$ cat src/rtl/if_id_queue_if.sv
// rtl/if_id_queue_if.sv - fetch/decode handshake bundle for the IF/ID instruction queue
//
// Purpose: groups the fetch-side push port, the pipeline stall/flush controls and
//          the decode-side head port of if_id_queue.
// Parameter: DEPTH - queue depth; sets the width of count_out ($clog2(DEPTH)+1).
// Signals:
//   instr_in, pc_in, valid_in    fetch -> queue   pushed {pc, instr} and its valid
//   ready_out                    queue -> fetch   push accepted this cycle
//   cache_stall, hazard_stall    pipeline -> queue freeze / decode hold
//   flush                        pipeline -> queue discard all entries
//   instr_out, pc_out, valid_out queue -> decode  head entry
//   count_out                    queue -> decode  occupied entries
// Modports: master = fetch/pipeline side, slave = the queue.
interface if_id_queue_if #(
  parameter int DEPTH = 4
);
  localparam int CW = $clog2(DEPTH) + 1;

  logic [31:0]   instr_in;
  logic [31:0]   pc_in;
  logic          valid_in;
  logic          ready_out;
  logic          cache_stall;
  logic          hazard_stall;
  logic          flush;
  logic [31:0]   instr_out;
  logic [31:0]   pc_out;
  logic          valid_out;
  logic [CW-1:0] count_out;

  modport master (
    output instr_in, pc_in, valid_in, cache_stall, hazard_stall, flush,
    input  ready_out, instr_out, pc_out, valid_out, count_out
  );

  modport slave (
    input  instr_in, pc_in, valid_in, cache_stall, hazard_stall, flush,
    output ready_out, instr_out, pc_out, valid_out, count_out
  );
endinterface

$ cat src/rtl/if_id_queue.sv
// rtl/if_id_queue.sv - instruction queue between fetch and decode
//
// Purpose: circular buffer of {pc, instr} entries replacing the single IF/ID
//          register. Fetch pushes, decode pops the head. cache_stall freezes all
//          state, hazard_stall blocks only the pop, flush empties the queue.
// Parameter: DEPTH - entries, power of 2, >= 2.
// Optional feature macro: IFQ_BYPASS_EN - when defined, an instruction arriving at
//          an empty queue is presented to decode in the same cycle.
// Ports:
//   clk  in  rising-edge clock
//   rst  in  synchronous active-high reset
//   q    if_id_queue_if.slave - push port, stall/flush controls, head outputs
module if_id_queue #(
  parameter int DEPTH = 4
) (
  input  logic          clk,
  input  logic          rst,
  if_id_queue_if.slave  q
);
  localparam int PW = $clog2(DEPTH);
  localparam int CW = PW + 1;
  localparam logic [31:0] NOP = 32'h0000_0013;

  logic [63:0]   r_mem [DEPTH];
  logic [PW-1:0] r_rd_ptr;
  logic [PW-1:0] r_wr_ptr;
  logic [CW-1:0] r_count;

  logic w_empty;
  logic w_ready;
  logic w_bypass;
  logic w_valid;
  logic w_push;
  logic w_pop;
  logic w_write;
  logic w_deq;

  assign w_empty = (r_count == '0);
  assign w_ready = (r_count != CW'(DEPTH)) && !q.cache_stall;

`ifdef IFQ_BYPASS_EN
  assign w_bypass = w_empty && q.valid_in && !q.flush && !q.cache_stall;
`else
  assign w_bypass = 1'b0;
`endif

  assign w_valid = !w_empty || w_bypass;
  assign w_push  = q.valid_in && w_ready && !q.flush;
  assign w_pop   = w_valid && !q.hazard_stall && !q.cache_stall && !q.flush;

  // A bypassed instruction consumed by decode in the same cycle never lands in
  // storage; the pop then refers to that instruction, not to a stored entry.
  assign w_write = w_push && !(w_bypass && w_pop);
  assign w_deq   = w_pop && !w_bypass;

  always_ff @(posedge clk) begin
    if (rst || q.flush) begin
      r_rd_ptr <= '0;
      r_wr_ptr <= '0;
      r_count  <= '0;
    end else begin
      if (w_write) r_wr_ptr <= r_wr_ptr + PW'(1);
      if (w_deq)   r_rd_ptr <= r_rd_ptr + PW'(1);
      r_count <= r_count + CW'(w_write) - CW'(w_deq);
    end
  end

  // Storage needs no reset: contents are only visible while count is non-zero.
  always_ff @(posedge clk) begin
    if (!rst && w_write) r_mem[r_wr_ptr] <= {q.pc_in, q.instr_in};
  end

  always_comb begin
    q.instr_out = NOP;
    q.pc_out    = 32'h0;
    if (!w_empty) begin
      q.pc_out    = r_mem[r_rd_ptr][63:32];
      q.instr_out = r_mem[r_rd_ptr][31:0];
    end else if (w_bypass) begin
      q.pc_out    = q.pc_in;
      q.instr_out = q.instr_in;
    end
  end

  assign q.valid_out = w_valid;
  assign q.ready_out = w_ready;
  assign q.count_out = r_count;
endmodule
$ cat src/flat_wrapper.sv
// flat-port wrapper written by rule: the top's interface ports become plain ports
module if_id_queue_flat 
#(
  parameter int DEPTH = 4
)
  (clk, rst, q_instr_in, q_pc_in, q_valid_in, q_cache_stall, q_hazard_stall, q_flush, q_ready_out, q_instr_out, q_pc_out, q_valid_out, q_count_out);
  if_id_queue_if #(.DEPTH(DEPTH)) q_i ();
  input  logic clk;
  input  logic rst;
  input wire logic [$bits(q_i.instr_in)-1:0] q_instr_in;
  input wire logic [$bits(q_i.pc_in)-1:0] q_pc_in;
  input wire logic [$bits(q_i.valid_in)-1:0] q_valid_in;
  input wire logic [$bits(q_i.cache_stall)-1:0] q_cache_stall;
  input wire logic [$bits(q_i.hazard_stall)-1:0] q_hazard_stall;
  input wire logic [$bits(q_i.flush)-1:0] q_flush;
  output wire logic [$bits(q_i.ready_out)-1:0] q_ready_out;
  output wire logic [$bits(q_i.instr_out)-1:0] q_instr_out;
  output wire logic [$bits(q_i.pc_out)-1:0] q_pc_out;
  output wire logic [$bits(q_i.valid_out)-1:0] q_valid_out;
  output wire logic [$bits(q_i.count_out)-1:0] q_count_out;
  assign q_i.instr_in = q_instr_in;
  assign q_i.pc_in = q_pc_in;
  assign q_i.valid_in = q_valid_in;
  assign q_i.cache_stall = q_cache_stall;
  assign q_i.hazard_stall = q_hazard_stall;
  assign q_i.flush = q_flush;
  assign q_ready_out = q_i.ready_out;
  assign q_instr_out = q_i.instr_out;
  assign q_pc_out = q_i.pc_out;
  assign q_valid_out = q_i.valid_out;
  assign q_count_out = q_i.count_out;
  if_id_queue #(.DEPTH(DEPTH)) u_core (.clk(clk), .rst(rst), .q(q_i));
endmodule
$ cat config.mk
export PLATFORM = ihp-sg13g2
export DESIGN_NAME = if_id_queue_flat
export DESIGN_NICKNAME = d
export VERILOG_FILES = /design/src/rtl/if_id_queue_if.sv /design/src/rtl/if_id_queue.sv /design/src/flat_wrapper.sv
export SDC_FILE = /design/constraint.sdc
export NUM_CORES = 1
export LEC_CHECK = 0
export ABC_AREA = 1
export BUFFER_PORTS_ARGS = -buffer_cell sg13g2_buf_2
export CORE_MARGIN = 25
export CORE_UTILIZATION = 45
export DETAILED_ROUTE_END_ITERATION = 16
export PLACE_DENSITY = 0.75
export SETUP_SLACK_MARGIN = 0.5
export SLEW_MARGIN = 20
export SYNTH_ARGS = -nofsm -noshare
export SYNTH_HDL_FRONTEND = slang
export SYNTH_SLANG_ARGS = --single-unit
$ cat constraint.sdc
create_clock -name clk -period 1.1 [get_ports clk]
set_input_delay 0.22 -clock clk [delete_from_list [all_inputs] [get_ports clk]]
set_output_delay 0.22 -clock clk [all_outputs]
set_load 0.02 [all_outputs]
$ cat ihp-sg13g2_excerpts/config.mk
# Excerpt of ihp-sg13g2/config.mk
# A value set with ?= is a default, which the design's own settings replace.
export DONT_USE_CELLS += \
sg13g2_lgcp_1 \
sg13g2_sighold \
sg13g2_slgcp_1 \
sg13g2_dfrbp_2
export IO_PLACER_V ?= Metal2
export IO_PLACER_H ?= Metal3
export MIN_ROUTING_LAYER    ?= Metal2
export MAX_ROUTING_LAYER    ?= Metal5
$ cat ihp-sg13g2_excerpts/tech.lef
# Excerpt of ihp-sg13g2/lef/sg13g2_tech.lef
LAYER Metal2
  TYPE ROUTING ;
  DIRECTION VERTICAL ;
  PITCH 0.48 ;
  WIDTH 0.20 ;
END Metal2
LAYER Metal3
  TYPE ROUTING ;
  DIRECTION HORIZONTAL ;
  PITCH 0.42 ;
  WIDTH 0.20 ;
END Metal3
LAYER Metal4
  TYPE ROUTING ;
  DIRECTION VERTICAL ;
  PITCH 0.48 ;
  WIDTH 0.20 ;
END Metal4
LAYER Metal5
  TYPE ROUTING ;
  DIRECTION HORIZONTAL ;
  PITCH 0.42 ;
  WIDTH 0.20 ;
END Metal5
# Excerpt of ihp-sg13g2/lef/sg13g2_stdcell.lef
SITE CoreSite
  CLASS CORE ;
  SIZE 0.48 BY 3.78 ;
END CoreSite
$ cat ihp-sg13g2_excerpts/setRC.tcl
# Excerpt of ihp-sg13g2/setRC.tcl
# kohm/um and pF/um, for estimates until the routed wires are extracted.
set_layer_rc -layer Metal2 -resistance 2.53519E-03 -capacitance 1.69121E-04
set_layer_rc -layer Metal3 -resistance 1.54329E-03 -capacitance 1.82832E-04
set_layer_rc -layer Metal4 -resistance 6.31424E-04 -capacitance 1.66454E-04
set_layer_rc -layer Metal5 -resistance 6.84051E-04 -capacitance 8.57431E-05
set_wire_rc -signal -resistance 2.07259E-03 -capacitance 1.73072E-04
set_wire_rc -clock -resistance 2.48603E-03 -capacitance 1.44812E-04
$ cat ihp-sg13g2_excerpts/cells.lib
/* Excerpt of the cell library that the flow read, with its values unchanged. Cells: for some kinds
   of gate, the type with the most instances after synthesis (run 1). It also covers part of the
   worst setup path after layout (run 1). Delay tables are given for some arcs of that path. Further
   tables are examples, with their first few index points only. Other cells, attributes and tables
   are omitted. */
/* ihp-sg13g2/lib/sg13g2_stdcell_typ_1p20V_25C.lib */
library (sg13g2_stdcell_typ_1p20V_25C) {
  delay_model : table_lookup;
  capacitive_load_unit (1,pf);
  leakage_power_unit : "1pW";
  time_unit : "1ns";
  voltage_unit : "1V";
  nom_temperature : 25;
  nom_voltage : 1.2;
  operating_conditions (sg13g2_stdcell_typ_1p20V_25C) {
    process : 1;
    temperature : 25;
    voltage : 1.2;
  }
  power_lut_template (POWER_7x7ds1) {
    variable_1 : input_transition_time;
    variable_2 : total_output_net_capacitance;
  }
  lu_table_template (TIMING_DELAY_7x7ds1) {
    variable_1 : input_net_transition;
    variable_2 : total_output_net_capacitance;
  }
  power_lut_template (passive_POWER_7x1ds1) {
    variable_1 : input_transition_time;
  }
  cell (sg13g2_buf_4) {
    area : 14.5152;
    pin (X) {
      direction : "output";
      function : "A";
      max_capacitance : 1.2;
      timing () {
        related_pin : "A";
        timing_sense : positive_unate;
        timing_type : combinational;
        cell_rise (TIMING_DELAY_7x7ds1) {
          index_1 ("0.0186, 0.0966, 0.174, 0.3294, 0.6408, 1.263, 2.5074");
          index_2 ("0.001, 0.0936, 0.156, 0.2592, 0.432, 0.72, 1.2");
          values ( \
            "0.0708627, 0.146472, 0.190494, 0.262318, 0.382614, 0.582578, 0.915767", \
            "0.112562, 0.189354, 0.233147, 0.305124, 0.425221, 0.625319, 0.958699", \
            "0.142069, 0.221334, 0.264958, 0.336668, 0.456993, 0.657009, 0.989728", \
            "0.186016, 0.270647, 0.313167, 0.384914, 0.504516, 0.704125, 1.03711", \
            "0.250398, 0.343617, 0.387176, 0.458528, 0.576566, 0.774763, 1.10751", \
            "0.343592, 0.452729, 0.497676, 0.567669, 0.685707, 0.882699, 1.21466", \
            "0.476174, 0.609273, 0.659483, 0.731131, 0.84833, 1.04444, 1.3752" \
          );
        }
      }
    }
    pin (A) {
      direction : "input";
      capacitance : 0.00370215;
    }
  }
  cell (sg13g2_dfrbpq_1) {
    area : 48.9888;
    cell_leakage_power : 510.516;
    pin (Q) {
      direction : "output";
      function : "IQ";
      max_capacitance : 0.3;
    }
    pin (CLK) {
      direction : "input";
      capacitance : 0.00276968;
      internal_power () {
        rise_power (passive_POWER_7x1ds1) {
          index_1 ("0.0186, 0.0966");
          values ( \
            "0.0110468, 0.0106605" \
          );
        }
      }
    }
    pin (D) {
      direction : "input";
      capacitance : 0.00141962;
    }
    pin (RESET_B) {
      direction : "input";
      capacitance : 0.00508666;
    }
    ff (IQ,IQN) {
      clear : "RESET_B'";
      clocked_on : "CLK";
      next_state : "D";
    }
  }
  cell (sg13g2_inv_1) {
    area : 5.4432;
    cell_leakage_power : 63.0032;
    pin (Y) {
      direction : "output";
      function : "!(A)";
      max_capacitance : 0.3;
    }
    pin (A) {
      direction : "input";
      capacitance : 0.00286745;
    }
  }
  cell (sg13g2_nand2_1) {
    area : 7.2576;
    cell_leakage_power : 81.2456;
    pin (Y) {
      direction : "output";
      function : "!(A*B)";
      max_capacitance : 0.3;
    }
    pin (A) {
      direction : "input";
      capacitance : 0.00288593;
    }
    pin (B) {
      direction : "input";
      capacitance : 0.00297812;
    }
  }
  cell (sg13g2_nand2_2) {
    area : 10.8864;
    pin (Y) {
      direction : "output";
      function : "!(A*B)";
      max_capacitance : 0.6;
      timing () {
        related_pin : "A";
        timing_sense : negative_unate;
        timing_type : combinational;
        cell_rise (TIMING_DELAY_7x7ds1) {
          index_1 ("0.0186, 0.0966, 0.174, 0.3294, 0.6408, 1.263, 2.5074");
          index_2 ("0.001, 0.0468, 0.078, 0.1296, 0.216, 0.36, 0.6");
          values ( \
            "0.0204448, 0.0866931, 0.130066, 0.201709, 0.321519, 0.521535, 0.854174", \
            "0.0389719, 0.129352, 0.17423, 0.246253, 0.366263, 0.566894, 0.898911", \
            "0.0479238, 0.162963, 0.213153, 0.287989, 0.408361, 0.608127, 0.94122", \
            "0.0586559, 0.215349, 0.278572, 0.365618, 0.493871, 0.696396, 1.0294", \
            "0.0700427, 0.290943, 0.376267, 0.490198, 0.644725, 0.866484, 1.20814", \
            "0.0791267, 0.387389, 0.510154, 0.665455, 0.870482, 1.14542, 1.53377", \
            "0.0791996, 0.503868, 0.678895, 0.90381, 1.19155, 1.56492, 2.05927" \
          );
        }
      }
    }
    pin (A) {
      direction : "input";
      capacitance : 0.00559162;
    }
    pin (B) {
      direction : "input";
      capacitance : 0.00571313;
    }
  }
  cell (sg13g2_o21ai_1) {
    area : 9.072;
    cell_leakage_power : 126.64;
    pin (Y) {
      direction : "output";
      function : "!((A1+A2)*B1)";
      max_capacitance : 0.3;
      internal_power () {
        related_pin : "B1";
        rise_power (POWER_7x7ds1) {
          index_1 ("0.0186, 0.0966");
          index_2 ("0.001, 0.0234");
          values ( \
            "0.00172614, 0.00224959", \
            "0.00156982, 0.00200902" \
          );
        }
      }
    }
    pin (A1) {
      direction : "input";
      capacitance : 0.00337155;
    }
    pin (A2) {
      direction : "input";
      capacitance : 0.0033406;
    }
    pin (B1) {
      direction : "input";
      capacitance : 0.00320963;
    }
  }
}
-- Word level (Yosys, flattened, before mapping)
Memories as Yosys holds them, arrays and structs flattened. A register that Yosys moved wholly into a read port is not among the register bits.
Cells that the tools add are included.
- flip-flop bits (word level): 7
- word-level logic and storage cells: 29
- output and inout bits: 69
- bits in writable memories: 256
- input port bits: 70
- bits in read-only memories: 0
- memories: 1
- bits in latches: 0
- add/sub/neg operators: 4
- bitwise logic cells: 0
- reduce and logical (&&, ||, !) cells: 14
- $mul: 0
- shift-type cells: 0
- eq/ne operators: 1
- divide/modulo/power cells: 0
- mux-type cells: 6
- order comparisons: 0
- memory list (name ; words ; bits a word ; read ports ; clocked after memory_dff ; wr ports ; RTL line ; text):
    u_core.r_mem ; 4 ; 64 ; 1 ; 1 ; 1 ; if_id_queue.sv:24 ; logic [63:0] r_mem [DEPTH];
- operators with widths (kind ; count):
    2-to-1 mux 32 bit ; 2
    logical AND 1 bit ; 7
    zero test 1 bit ; 5
    adder 2 x 1 -> 2 bit (second input constant) ; 2
    2-to-1 mux 2 bit ; 2
    adder 3 x 1 -> 3 bit ; 1
    zero test 3 bit ; 1
    != test 3 bit (second input constant) ; 1
    subtractor 3 x 1 -> 3 bit ; 1
    2-to-1 mux 1 bit ; 2
    logical OR 1 bit ; 1

-- Depth between registers and ports, before layout
Gate-level depths: netlist (run 1).
- depth in word-level cells: 7
- mapped depth: 11
- depth with buffers taken out: 9

-- Least setup slack after synthesis (run 1)
OpenSTA, ideal clock, no wires.
- path type: register to output
- start point: reg u_core.r_count[1] (netlist: u_core.q.count_out[1])
- end point: out q_instr_out[10]
- slack: -0.091 ns
- arrival time: 0.971 ns
- buffers on the path: 2
- required time: 0.880 ns
- stages on the path, launching flop included: 7
- cells stage by stage: dfrbpq_1 inv_1 nand3_1 buf_1 inv_1 buf_2 a21oi_1
- longest elaborated chain between the ends: 2
- RTL lines (item ; RTL line ; text):
    from (decl) ; if_id_queue.sv:27 ; logic [CW-1:0] r_count;
    from (signal assigned) ; if_id_queue.sv:64 ; r_count <= r_count + CW'(w_write) - CW'(w_deq);
    zero test 3 bit ; if_id_queue.sv:38 ; assign w_empty = (r_count == '0);
    2-to-1 mux 32 bit ; if_id_queue.sv:76 ; if (!w_empty) begin
    to (decl) ; flat_wrapper.sv:17 ; output wire logic [$bits(q_i.instr_out)-1:0] q_instr_out;
No other way between the ends.

-- Final worst setup path (run 1)
- start point: reg u_core.r_count[2] (netlist: u_core.q.count_out[2])
- end point: mem u_core.r_mem[1][40]
- longest elaborated chain between the ends: 7
- RTL lines (item ; RTL line ; text):
    != test 3 bit ; if_id_queue.sv:39 ; assign w_ready = (r_count != CW'(DEPTH)) && !q.cache_stall;
    logical AND 1 bit ; if_id_queue.sv:39 ;
    logical AND 1 bit (2 in series) ; if_id_queue.sv:48 ; assign w_push = q.valid_in && w_ready && !q.flush;
    logical AND 1 bit ; if_id_queue.sv:70 ; if (!rst && w_write) r_mem[r_wr_ptr] <= {q.pc_in, q.instr_in};
    2-to-1 mux 1 bit ; if_id_queue.sv:70 ;
    2-to-1 mux 1 bit (not written as such) ; if_id_queue.sv:70 ;
    to (decl) ; if_id_queue.sv:24 ;
No other way between the ends.

-- The excerpt's cells in the synthesized netlist (run 1)
- cells by type (library cell ; count ; area (µm²)):
    o21ai_1 ; 327 ; 2966.5
    dfrbpq_1 ; 265 ; 12982.0
    nand2_1 ; 261 ; 1894.2
    inv_1 ; 139 ; 756.6
    nand2_2 ; 3 ; 32.7
    buf_4 ; 2 ; 29.0
    types not in the excerpt (22) ; 455 ; 5474.0
    total ; 1452 ; 24135.1

-- Slew, load and delay along the final worst setup path (run 1)
Extracted parasitics: loads include the wires, and delays are computed at the effective capacitance, not at the whole load.
- path type: register to register
- clock arrival at the launching flip-flop: 0.3044 ns
- arcs (library cell ; pins ; edge in and out ; wire delay to the input (ns) ; input slew (ns) ; load (pF) ; arc delay (ns) ; arrival at the output (ns)):
    dfrbpq_2 ; CLK->Q ; rise->rise ; 0.0000 ; 0.0261 ; 0.0157 ; 0.1941 ; 0.4985
    inv_4 ; A->Y ; rise->fall ; 0.0002 ; 0.0449 ; 0.0209 ; 0.0356 ; 0.5342
    buf_8 ; A->X ; fall->fall ; 0.0002 ; 0.0256 ; 0.0100 ; 0.0696 ; 0.6040
    buf_8 ; A->X ; fall->fall ; 0.0001 ; 0.0196 ; 0.0092 ; 0.0664 ; 0.6705
    nor3_2 ; B->Y ; fall->rise ; 0.0002 ; 0.0192 ; 0.0103 ; 0.1065 ; 0.7772
    nor2b_2 ; A->Y ; rise->fall ; 0.0001 ; 0.0975 ; 0.0068 ; 0.0500 ; 0.8273
    nand2_2 ; A->Y ; fall->rise ; 0.0000 ; 0.0322 ; 0.0226 ; 0.0567 ; 0.8840
    inv_4 ; A->Y ; rise->fall ; 0.0005 ; 0.0589 ; 0.0208 ; 0.0395 ; 0.9240
    buf_1 ; A->X ; fall->fall ; 0.0001 ; 0.0278 ; 0.0036 ; 0.0628 ; 0.9870
    nand3_1 ; A->Y ; fall->rise ; 0.0000 ; 0.0214 ; 0.0059 ; 0.0406 ; 1.0276
    buf_4 ; A->X ; rise->rise ; 0.0001 ; 0.0486 ; 0.0400 ; 0.1186 ; 1.1463
    buf_16 ; A->X ; rise->rise ; 0.0007 ; 0.0554 ; 0.0848 ; 0.0893 ; 1.2363
    buf_16 ; A->X ; rise->rise ; 0.0033 ; 0.0354 ; 0.0753 ; 0.0786 ; 1.3182
    buf_8 ; A->X ; rise->rise ; 0.0006 ; 0.0321 ; 0.0448 ; 0.0793 ; 1.3981
    nand2_1 ; A->Y ; rise->fall ; 0.0009 ; 0.0348 ; 0.0137 ; 0.0902 ; 1.4891
    o21ai_1 ; B1->Y ; fall->rise ; 0.0003 ; 0.0894 ; 0.0120 ; 0.0945 ; 1.5840
- arrival time: 1.5842 ns
- required time: 1.2528 ns
- slack: -0.3314 ns

==> results.tsv, run 1 <==
metric	value	unit
clock skew	6.39	ps
Vias	11400	
worst reg-to-reg setup slack	-330	ps
top cell type's share of synthesized area	53.8	%
Leak Pwr	1420	nW
Hold Slack	158	ps
first-iteration detailed-routing DRC count	524	
Crit path arrival time	1580	ps
Post-Syn Area per Cell	16.6	um2
die width	282	um
final setup violation count	326	
Multi-input gate area	8880	um2
Die Ht	282	um
overall routed net length	53600	um
post-synthesis compound-gate area fraction	17.5	%
Reg area	13000	um2
fraction of layout cells with a size suffix above 1	29.1	%
critical path class	reg2reg	
CTS tree	built	
final instance area	35900	um2
failing checks	negative setup slack	
final hold viol count	0	
sequential element share of the synthesized area	53.8	%
worst min path class	in2reg	
non-filler instance count after layout	2056	
GR Util All Layers	7.94	%
GR Overflow Total	0	
cell family with most CP delay	buffers and inverters	
run status	finished with violations	
vias per cell	5.52	
crit path cell chain	inv_4 > buf_8 > buf_8 > nor3_2 > nor2b_2 > nand2_2 > inv_4 > buf_1 > nand3_1 > buf_4 > buf_16 > buf_16 > buf_8 > nand2_1 > o21ai_1	
# IOs	139	
Core Footprint	52400	um2
synthesized instance count	1452	
achievable frequency	699	MHz
WP data required	1250	ps
CTS Root Cell	buf_8	
Clock Tree Buf Depth	3	
fillers	2218	
n_taps	0	
Slew @ Worst Pin	204	ps
CTS Buf Count	43	
initial core utilization	46.1	%
largest net degree at the start of global routing	9	
synthesized flop and latch total	265	
first-pass GRT wire length	76200	um
Final Max Slew Viols	0	
critical path endpoint category	flop	
largest family of logic cells by synthesized area	compound AO/OA/AOI/OAI gates	
Synthesis Warnings	1	
Worst path slowest cell	dfrbpq_2	
Setup TNS	-65440	ps
slew margin rel.	91.9	%
# hold bufs at CTS	0	
Buf+Inv Stages, Crit Path	9	
number of global-route vias before repair	11300	
top post-synthesis cells by area	dfrbpq_1 (54%), o21ai_1 (12%), nand2_1 (7.8%), a21oi_1 (5.0%), nand2b_1 (4.6%)	
PD cells	700	nW/um2
Layout Nets	2120	
synth-to-layout area growth	48.6	%
crit-path max FO	7	
post-DP HPWL	36300	um
Die ar.	79300	um2
max-fanout violation count	0	
DP Area	28400	um2
port buffer count	138	
CTS H-tree depth	3	
GP Congestion	0.496	
antenna violations before repair	0	
Simple-Gate Fraction of Synth Area	15.9	%
ANT cells	0	
Clock Sinks	265	
Clock transition at path regs	30	ps
Worst Slack Setup Final	-331	ps
RSZ-0062 raised after global routing	yes	
multiplexer share of the synthesized area	0	%
Rows	60	
Tcrit/Tclk final	130	%
cell area after synthesis	24100	um2
DR pass1 iterations	5	
XOR/XNOR Fraction of Synth Area	0.120	%
Placed Cells	1964	
Util after Layout	68.5	%
CP dominant cell by count	buf_8	
post-route ant nets	0	
fin crit period	1430	ps
Max-Cap Viols	0	
Yosys cell types	28	
worst vdd ir	13.6	mV
WL/cell	26.1	um
Worst-Skew Late Latency	300	ps
Worst Setup Start Kind	flop	
crit-path max cell delay	190	ps
drt drc	0	
post-synth top area cell	dfrbpq_1	
==> cell usage in the layout (no fill, tap or decap) <==
master    netlist  final
buf_1          27     45
nor2_1          5      4
dfrbpq_1      265    260
nor2b_2         2      2
dfrbpq_2        0      5
nand2b_1      122    122
a21oi_2         1     93
buf_8          32    149
xnor2_1         1      1
buf_16         24    137
o21ai_1       327    327
nor2b_1         1      1
nor3_2          2      2
nor3_1          2      2
inv_16          0      1
inv_1         139    136
nand2_1       261    180
nand2_2         3     84
nor2_2          1      2
nand4_1         2      2
inv_8           0      2
tiehi           1    265
nand2b_2        1      1
buf_4           2     20
and3_1          2      2
nand3_1        66     66
inv_4           2      3
xor2_1          1      1
buf_2          24     97
a21oi_1       133     41
a21o_1          3      3
==> synthesized netlist by cell type <==
cell type	instances
o21ai_1	327
dfrbpq_1	265
nand2_1	261
inv_1	139
a21oi_1	133
nand2b_1	122
nand3_1	66
buf_8	32
buf_1	27
buf_16	24
buf_2	24
nor2_1	5
a21o_1	3
nand2_2	3
and3_1	2
buf_4	2
inv_4	2
nand4_1	2
nor2b_2	2
nor3_1	2
nor3_2	2
a21oi_2	1
nand2b_2	1
nor2_2	1
nor2b_1	1
tiehi	1
xnor2_1	1
xor2_1	1
==> sequential cells by signal (all words and copies together) (netlist names), named ones only <==
name and count:
u_core.r_wr_ptr 2, u_core.r_rd_ptr 2, u_core.r_mem 256, u_core.q.count_out 3
==> cell type report <==
class,count,share of cell area [%]
flip-flops and latches,265,36.2
multi-input cells,936,24.8
clock inverters,1,0.0152
clock buffers,50,5.78
tie cells,265,5.36
inverters,141,2.34
repair buffers,398,25.5
==> cells by family (layout without fill, tap and decap cells) <==
family / Yosys count / after routing
buffers and inverters: 250 / 590
XOR/XNOR: 2 / 2
other: 1 / 265
AND/OR/NAND/NOR: 470 / 470
AO/OA/AOI/OAI: 464 / 464
flip-flops: 265 / 265
==> path summary, 6_finish.rpt <==
check	startpoint	end	depth (start not counted)
worst max-delay path	u_core.q.count_out[2]	u_core.r_mem[1][40]	15
worst min register to register	u_core.r_mem[2][7]	u_core.r_mem[2][7]	2
worst max register to register	u_core.q.count_out[2]	u_core.r_mem[1][40]	15
worst min-delay path	q_pc_in[11]	u_core.r_mem[2][43]	3
==> report_power, final <==
part	internal [mW]	switching, mW
combinational	0.814	0.899
sequential	14.1	0.313
clock	5.99	3.00
total	20.9	4.21
==> timing repair <==
item,4_1_cts,5_1_grt
setup buffers,23,18
gates resized for setup,178,272
pin swaps,43,61
endpoints found under the setup margin,334,334
==> worst reg2reg max path, stage delays in order, from the launching register on <==
cell,delay [ps]
dfrbpq_2,190
inv_4,40
buf_8,70
buf_8,70
nor3_2,110
nor2b_2,50
nand2_2,60
inv_4,40
buf_1,60
nand3_1,40
buf_4,120
buf_16,90
buf_16,80
buf_8,80
nand2_1,90
o21ai_1,90
==> layer usage <==
metal	GRT usage (%)	part of all wire [%]	wire length (um)
Metal2	20.6	58	31000
Metal3	12.1	40	21300
Metal4	0.0160	2.6	1380
Metal5	0	0	0
==> stage by stage <==
| step | power, mW | setup WS (ps) |
|---|---|---|
| floorplan | 15.4 | 63.4 |
| finish | 25.1 | -331 |
| global placement | 15.8 | -157 |
| CTS | 24.9 | -326 |
| detailed placement | 15.8 | -156 |
| global route | 25.7 | -420 |
No activity file was read; power rests on OpenSTA's default activity.
==> run 2, diff against run 1 <==
- CORE_MARGIN: 25 -> 20
==> results.tsv, run 2 (synthesis gave the netlist of run 1 again) <==
metric	value	unit	change
run status	finished with violations		unchanged
failing checks	negative setup slack		unchanged
Largest register FFs	256		unchanged
fillers	2326		was 2218
Worst path slowest cell	dfrbpq_2		unchanged
Leak Pwr	1430	nW	was 1420 nW
first-iteration detailed-routing DRC count	553		was 524
final hold viol count	0		unchanged
overall routed net length	50200	um	was 53600 um
n_taps	0		unchanged
GP Congestion	0.510		was 0.496
antenna violations before repair	0		unchanged
worst slack at placement	-183	ps	was -156 ps
DR pass1 iterations	5		unchanged
critical path capture point	q_instr_out[22]		was u_core.r_mem[1][40]
Max-Cap Viols	0		unchanged
Setup TNS	-47770	ps	was -65440 ps
CTS tree	built		unchanged
# hold bufs at CTS	0		unchanged
Worst R2R Start	u_core.q.count_out[2]		unchanged
GR Overflow Total	0		unchanged
Rows	60		unchanged
synth-to-layout area growth	46.4	%	was 48.6%
Crit path depth	8		was 15
WP data required	880	ps	was 1250 ps
GR Util All Layers	8.82	%	was 7.94%
ANT cells	0		unchanged
max-fanout violation count	0		unchanged
Slew @ Worst Pin	191	ps	was 204 ps
Clock Tree Buf Depth	3		unchanged
Layout Nets	2133		was 2120
Hold Slack	155	ps	was 158 ps
PD cells	706	nW/um2	was 700 nW/um2
clock skew	6.88	ps	was 6.39 ps
Worst-Skew Late Latency	300	ps	about the same
most common cell after layout, fill and taps aside	o21ai_1		unchanged
# IOs	139		unchanged
vias per cell	5.41		was 5.52
Clock transition at path regs	30	ps	about the same
worst reg-to-reg setup slack	-250	ps	was -330 ps
Crit path arrival time	1200	ps	was 1580 ps
Die ar.	73800	um2	was 79300 um2
WL/cell	24.3	um	was 26.1 um
post-DP HPWL	35500	um	was 36300 um
critical path endpoint category	output port		was flop
Worst Setup Start Kind	flop		unchanged
CTS H-tree depth	3		unchanged
first-pass GRT wire length	78100	um	was 76200 um
initial core utilization	46.0	%	was 46.1%
worst vdd ir	53.2	mV	was 13.6 mV
Tcrit/Tclk final	129	%	was 130%
cell family with most CP delay	buffers and inverters		unchanged
die width	272	um	was 282 um
reg2reg end	u_core.r_mem[0][62]		was u_core.r_mem[1][40]
commonest cells after routing, fill and taps aside	o21ai_1 (327), tiehi (265), dfrbpq_1 (260)		unchanged
crit path cell chain	inv_8 > buf_16 > buf_16 > buf_8 > nand2b_1 > nand3_1 > a21oi_2 > buf_8		was inv_4 > buf_8 > buf_8 > nor3_2 > nor2b_2 > nand2_2 > inv_4 > buf_1 > nand3_1 > buf_4 > buf_16 > buf_16 > buf_8 > nand2_1 > o21ai_1
fin crit period	1420	ps	was 1430 ps
achievable frequency	703	MHz	was 699 MHz
Core Footprint	52500	um2	was 52400 um2
port buffer count	138		unchanged
CTS Buf Count	43		unchanged
crit-path max cell delay	220	ps	was 190 ps
drt drc	0		unchanged
Buf+Inv Stages, Crit Path	5		was 9
slew margin rel.	92.4	%	was 91.9%
number of global-route vias before repair	11500		was 11300
RSZ-0062 raised after global routing	yes		unchanged
crit-path max FO	8		was 7
largest net degree at the start of global routing	9		unchanged
worst-case reg-to-reg path depth	12		was 15
post-route ant nets	0		unchanged
worst min path class	in2reg		unchanged
final setup violation count	323		was 326
fraction of layout cells with a size suffix above 1	27.5	%	was 29.1%
Vias	11200		was 11400
Clock Sinks	265		unchanged
Die Ht	272	um	was 282 um
Final Max Slew Viols	0		unchanged
CTS Root Cell	buf_8		unchanged
Largest Register	u_core.r_mem		unchanged
Worst Slack Setup Final	-323	ps	was -331 ps
critical path class	reg2out		was reg2reg
-- run 2: cell types whose count changed in the layout (fill, tap and decap cells not counted), sizes merged --
cell,previous run,this run
buf,448,461
-- run 2: worst min-delay path by stage --
stage,start,end,cells after the start
3_3_place_gp,u_core.r_mem[1][7],u_core.r_mem[1][7],2
2_1_floorplan,u_core.r_mem[0][28],u_core.r_mem[0][28],2
6_report,q_pc_in[25],u_core.r_mem[1][57],3
3_5_place_dp,u_core.r_mem[1][41],u_core.r_mem[1][41],2
5_1_grt,q_pc_in[25],u_core.r_mem[2][57],3
4_1_cts,q_pc_in[25],u_core.r_mem[1][57],3
-- run 2: stage by stage --
step	cell area [um2]	instances	power [mW]	util [%]
final	35300	2069	24.9	67.3
after CTS	34300	2051	24.9	65.5
after global routing	35300	2069	25.6	67.3
after detailed placement	28600	1972	15.8	54.4
after global placement	28600	1972	15.7	54.4
after floorplan	27100	1716	15.4	-
-- run 2: worst reg2reg max path, delay by kind of cell, from the launching register on --
| family | cells | stage delay [ps] |
|---|---|---|
| AO/OA/AOI/OAI | 1 | 90 |
| buffers and inverters | 7 | 600 |
| flip-flops | 1 | 190 |
| AND/OR/NAND/NOR | 4 | 330 |
-- run 2: metal layers --
layer   routed length, um  share of wire (%)  global-route usage, %  vias to the layer above
Metal4                868                1.7                 0.0469                        2
Metal5                  7              0.014                      0                        -
Metal2              29700                 59                   23.5                     5068
Metal3              19700                 39                   12.9                      177
Metal1                  -                  -                      -                     5952
-- run 2: layout make-up --
cell class                 instances  area, um2  share of cell area, %
sequential                       265      13000                   36.8
multi-input combinational        936       8760                   24.8
timing repair buffer             411       8750                   24.8
clock buffer                      50       2070                   5.87
tie                              265       1920                   5.44
inverter                         141        820                   2.32
clock inverter                     1       5.44                 0.0154
-- run 2: report_power, final --
group	internal, mW	switching, mW
sequential	14.1	0.285
clock	5.99	2.95
combinational	0.778	0.855
total	20.8	4.09
-- run 2: what timing repair did --
item,4_1_cts,5_1_grt
resized for setup,311,82
setup buffers,28,18
pin swaps,53,51
endpoints found under the setup margin,334,334
==> run 3, diff against run 2 <==
- PLACE_DENSITY: 0.75 -> 0.68
- TNS_END_PERCENT: unset -> 20
==> results.tsv, run 3 (synthesis gave the netlist of run 1 again) <==
metric	value	unit	change
GR Util All Layers	8.30	%	was 8.82%
Worst Slack Setup Final	-338	ps	was -323 ps
Max-Cap Viols	0		unchanged
# IOs	139		unchanged
Leak Pwr	1480	nW	was 1430 nW
die width	272	um	unchanged
CTS Buf Count	43		unchanged
Clock Sinks	265		unchanged
Worst path slowest cell	dfrbpq_2		unchanged
Slew @ Worst Pin	186	ps	was 191 ps
hold wc startpoint	q_instr_in[19]		was q_pc_in[25]
PD cells	743	nW/um2	was 706 nW/um2
synth-to-layout area growth	38.4	%	was 46.4%
CTS H-tree depth	3		unchanged
port buffer count	138		unchanged
number of global-route vias before repair	11100		was 11500
Die Ht	272	um	unchanged
n_taps	0		unchanged
Final Max Slew Viols	0		unchanged
Placed Cells	1972		unchanged
CTS tree	built		unchanged
fin crit period	1440	ps	was 1420 ps
Core Footprint	52500	um2	unchanged
RSZ-0062 raised after global routing	yes		unchanged
worst-case reg-to-reg path depth	18		was 12
achievable frequency	695	MHz	was 703 MHz
Metal2 wire length	27800	um	was 29700 um
ANT cells	0		unchanged
Largest register FFs	256		unchanged
crit-path max FO	2		was 8
final hold viol count	0		unchanged
commonest cells after routing, fill and taps aside	o21ai_1 (327), tiehi (265), dfrbpq_1 (260)		unchanged
Worst Setup Start Kind	flop		unchanged
slew margin rel.	92.6	%	was 92.4%
critical path class	reg2reg		was reg2out
first-pass GRT wire length	73400	um	was 78100 um
Vias	10900		was 11200
reg2reg end	u_core.q.count_out[2]		was u_core.r_mem[0][62]
GR Overflow Total	0		unchanged
cell family with most CP delay	buffers and inverters		unchanged
CTS Root Cell	buf_8		unchanged
Tcrit/Tclk final	131	%	was 129%
GP Congestion	0.506		was 0.510
crit-path max cell delay	200	ps	was 220 ps
Buf+Inv Stages, Crit Path	12		was 5
first-iteration detailed-routing DRC count	432		was 553
largest net degree at the start of global routing	9		unchanged
Routed Metal4 length	555	um	was 868 um
run status	finished with violations		unchanged
Multi-input gate area	8620	um2	was 8760 um2
clock skew	7.26	ps	was 6.88 ps
Worst-Skew Late Latency	300	ps	about the same
Setup TNS	-37160	ps	was -47770 ps
post-route ant nets	0		unchanged
wire length on Metal3	19900	um	was 19700 um
WP data required	1290	ps	was 880 ps
post-DP HPWL	35500	um	about the same
WHS Endpoint	u_core.r_mem[3][19]		was u_core.r_mem[1][57]
Reg area	13000	um2	unchanged
overall routed net length	48200	um	was 50200 um
antenna violations before repair	0		unchanged
vias per cell	5.33		was 5.41
Clock Tree Buf Depth	3		unchanged
Hold Slack	149	ps	was 155 ps
Crit path arrival time	1620	ps	was 1200 ps
Worst R2R Start	u_core.q.count_out[2]		unchanged
Die ar.	73800	um2	unchanged
most common cell after layout, fill and taps aside	o21ai_1		unchanged
crit path cell chain	inv_4 > buf_8 > buf_1 > buf_1 > buf_1 > buf_1 > buf_1 > buf_1 > buf_2 > nand2_2 > nand3_1 > buf_1 > buf_1 > buf_1 > nand2_1 > nand2_2 > nand2b_2 > nor2b_2		was inv_8 > buf_16 > buf_16 > buf_8 > nand2b_1 > nand3_1 > a21oi_2 > buf_8
failing checks	negative setup slack		unchanged
Min-Delay Path Depth	3		unchanged
CP dominant cell by count	buf_1		
final setup violation count	298		was 323
worst min path class	in2reg		unchanged
Rows	60		unchanged
fillers	2554		was 2326
Clock transition at path regs	30	ps	about the same
Largest Register	u_core.r_mem		unchanged
critical path endpoint category	flop		was output port
drt drc	0		unchanged
initial core utilization	46.0	%	unchanged
max-fanout violation count	0		unchanged
worst vdd ir	13.0	mV	was 53.2 mV
DR pass1 iterations	4		was 5
fraction of layout cells with a size suffix above 1	24.8	%	was 27.5%
worst reg-to-reg setup slack	-340	ps	was -250 ps
Layout Nets	2112		was 2133
WL/cell	23.5	um	was 24.3 um
non-filler instance count after layout	2048		was 2069
[run 3: cell types whose count changed in the layout (fill, tap and decap cells not counted), moves of 5 or more]
cell and change:
a21oi_1 -11, a21oi_2 +11, buf_1 -5, buf_16 -49
buf_4 +35, nand2_1 +59, nand2_2 -59
[run 3: routing by layer]
layer   part of all wire, %  vias to the layer above  track usage [%]
Metal5                    0                        -                0
Metal1                    -                     5886                -
Metal4                  1.2                        0                0
Metal2                   58                     4906             21.2
Metal3                   41                      118             12.9
[run 3: what timing repair did]
action | CTS | global route
hold buffers | 0 | 0
setup buffers | 11 | 14
gates resized for setup | 146 | 103
pin swaps | 32 | 42
endpoints found under the setup margin | 334 | 334
[run 3: tightest hold or removal path: cells and delay by family]
kind	cells	cell delay, ps
buffers and inverters	2	130
AOI/OAI and AO/OA	1	70
[run 3: cell type report]
type / instances / share of cell area [%]
Sequential cell: 265 / 38.9
Clock buffer: 50 / 6.20
Inverter: 141 / 2.50
Tie cell: 265 / 5.76
Clock inverter: 1 / 0.0163
Multi-Input combinational cell: 936 / 25.8
Timing Repair Buffer: 390 / 20.8
[run 3: report_power, final]
part | internal (mW) | switching [mW] | total [mW]
clock network | 5.99 | 2.96 | 8.96
registers | 14.1 | 0.253 | 14.3
logic | 0.711 | 0.817 | 1.53
total | 20.8 | 4.03 | 24.8
[run 3: worst max-delay path by stage]
stage | startpoint | to | slack, ps | cells past startpoint
floorplan | u_core.q.count_out[2] | u_core.r_mem[3][57] | 60 | 11
global placement | q_flush | u_core.r_mem[3][31] | -110 | 10
detailed placement | q_flush | u_core.r_mem[3][51] | -130 | 9
CTS | u_core.q.count_out[2] | q_pc_out[6] | -320 | 9
global route | u_core.q.count_out[2] | q_pc_out[6] | -440 | 9
finish | u_core.q.count_out[2] | u_core.q.count_out[2] | -340 | 18
[run 3: stage by stage]
stage	util (%)	power, mW	worst slack [ps]	cell area (um2)
finish	63.7	24.8	-338	33400
detailed placement	54.5	15.8	-128	28600
global placement	54.5	15.8	-112	28600
CTS	61.3	24.9	-325	32200
global route	63.7	25.5	-442	33400
floorplan	-	15.4	63.4	26900
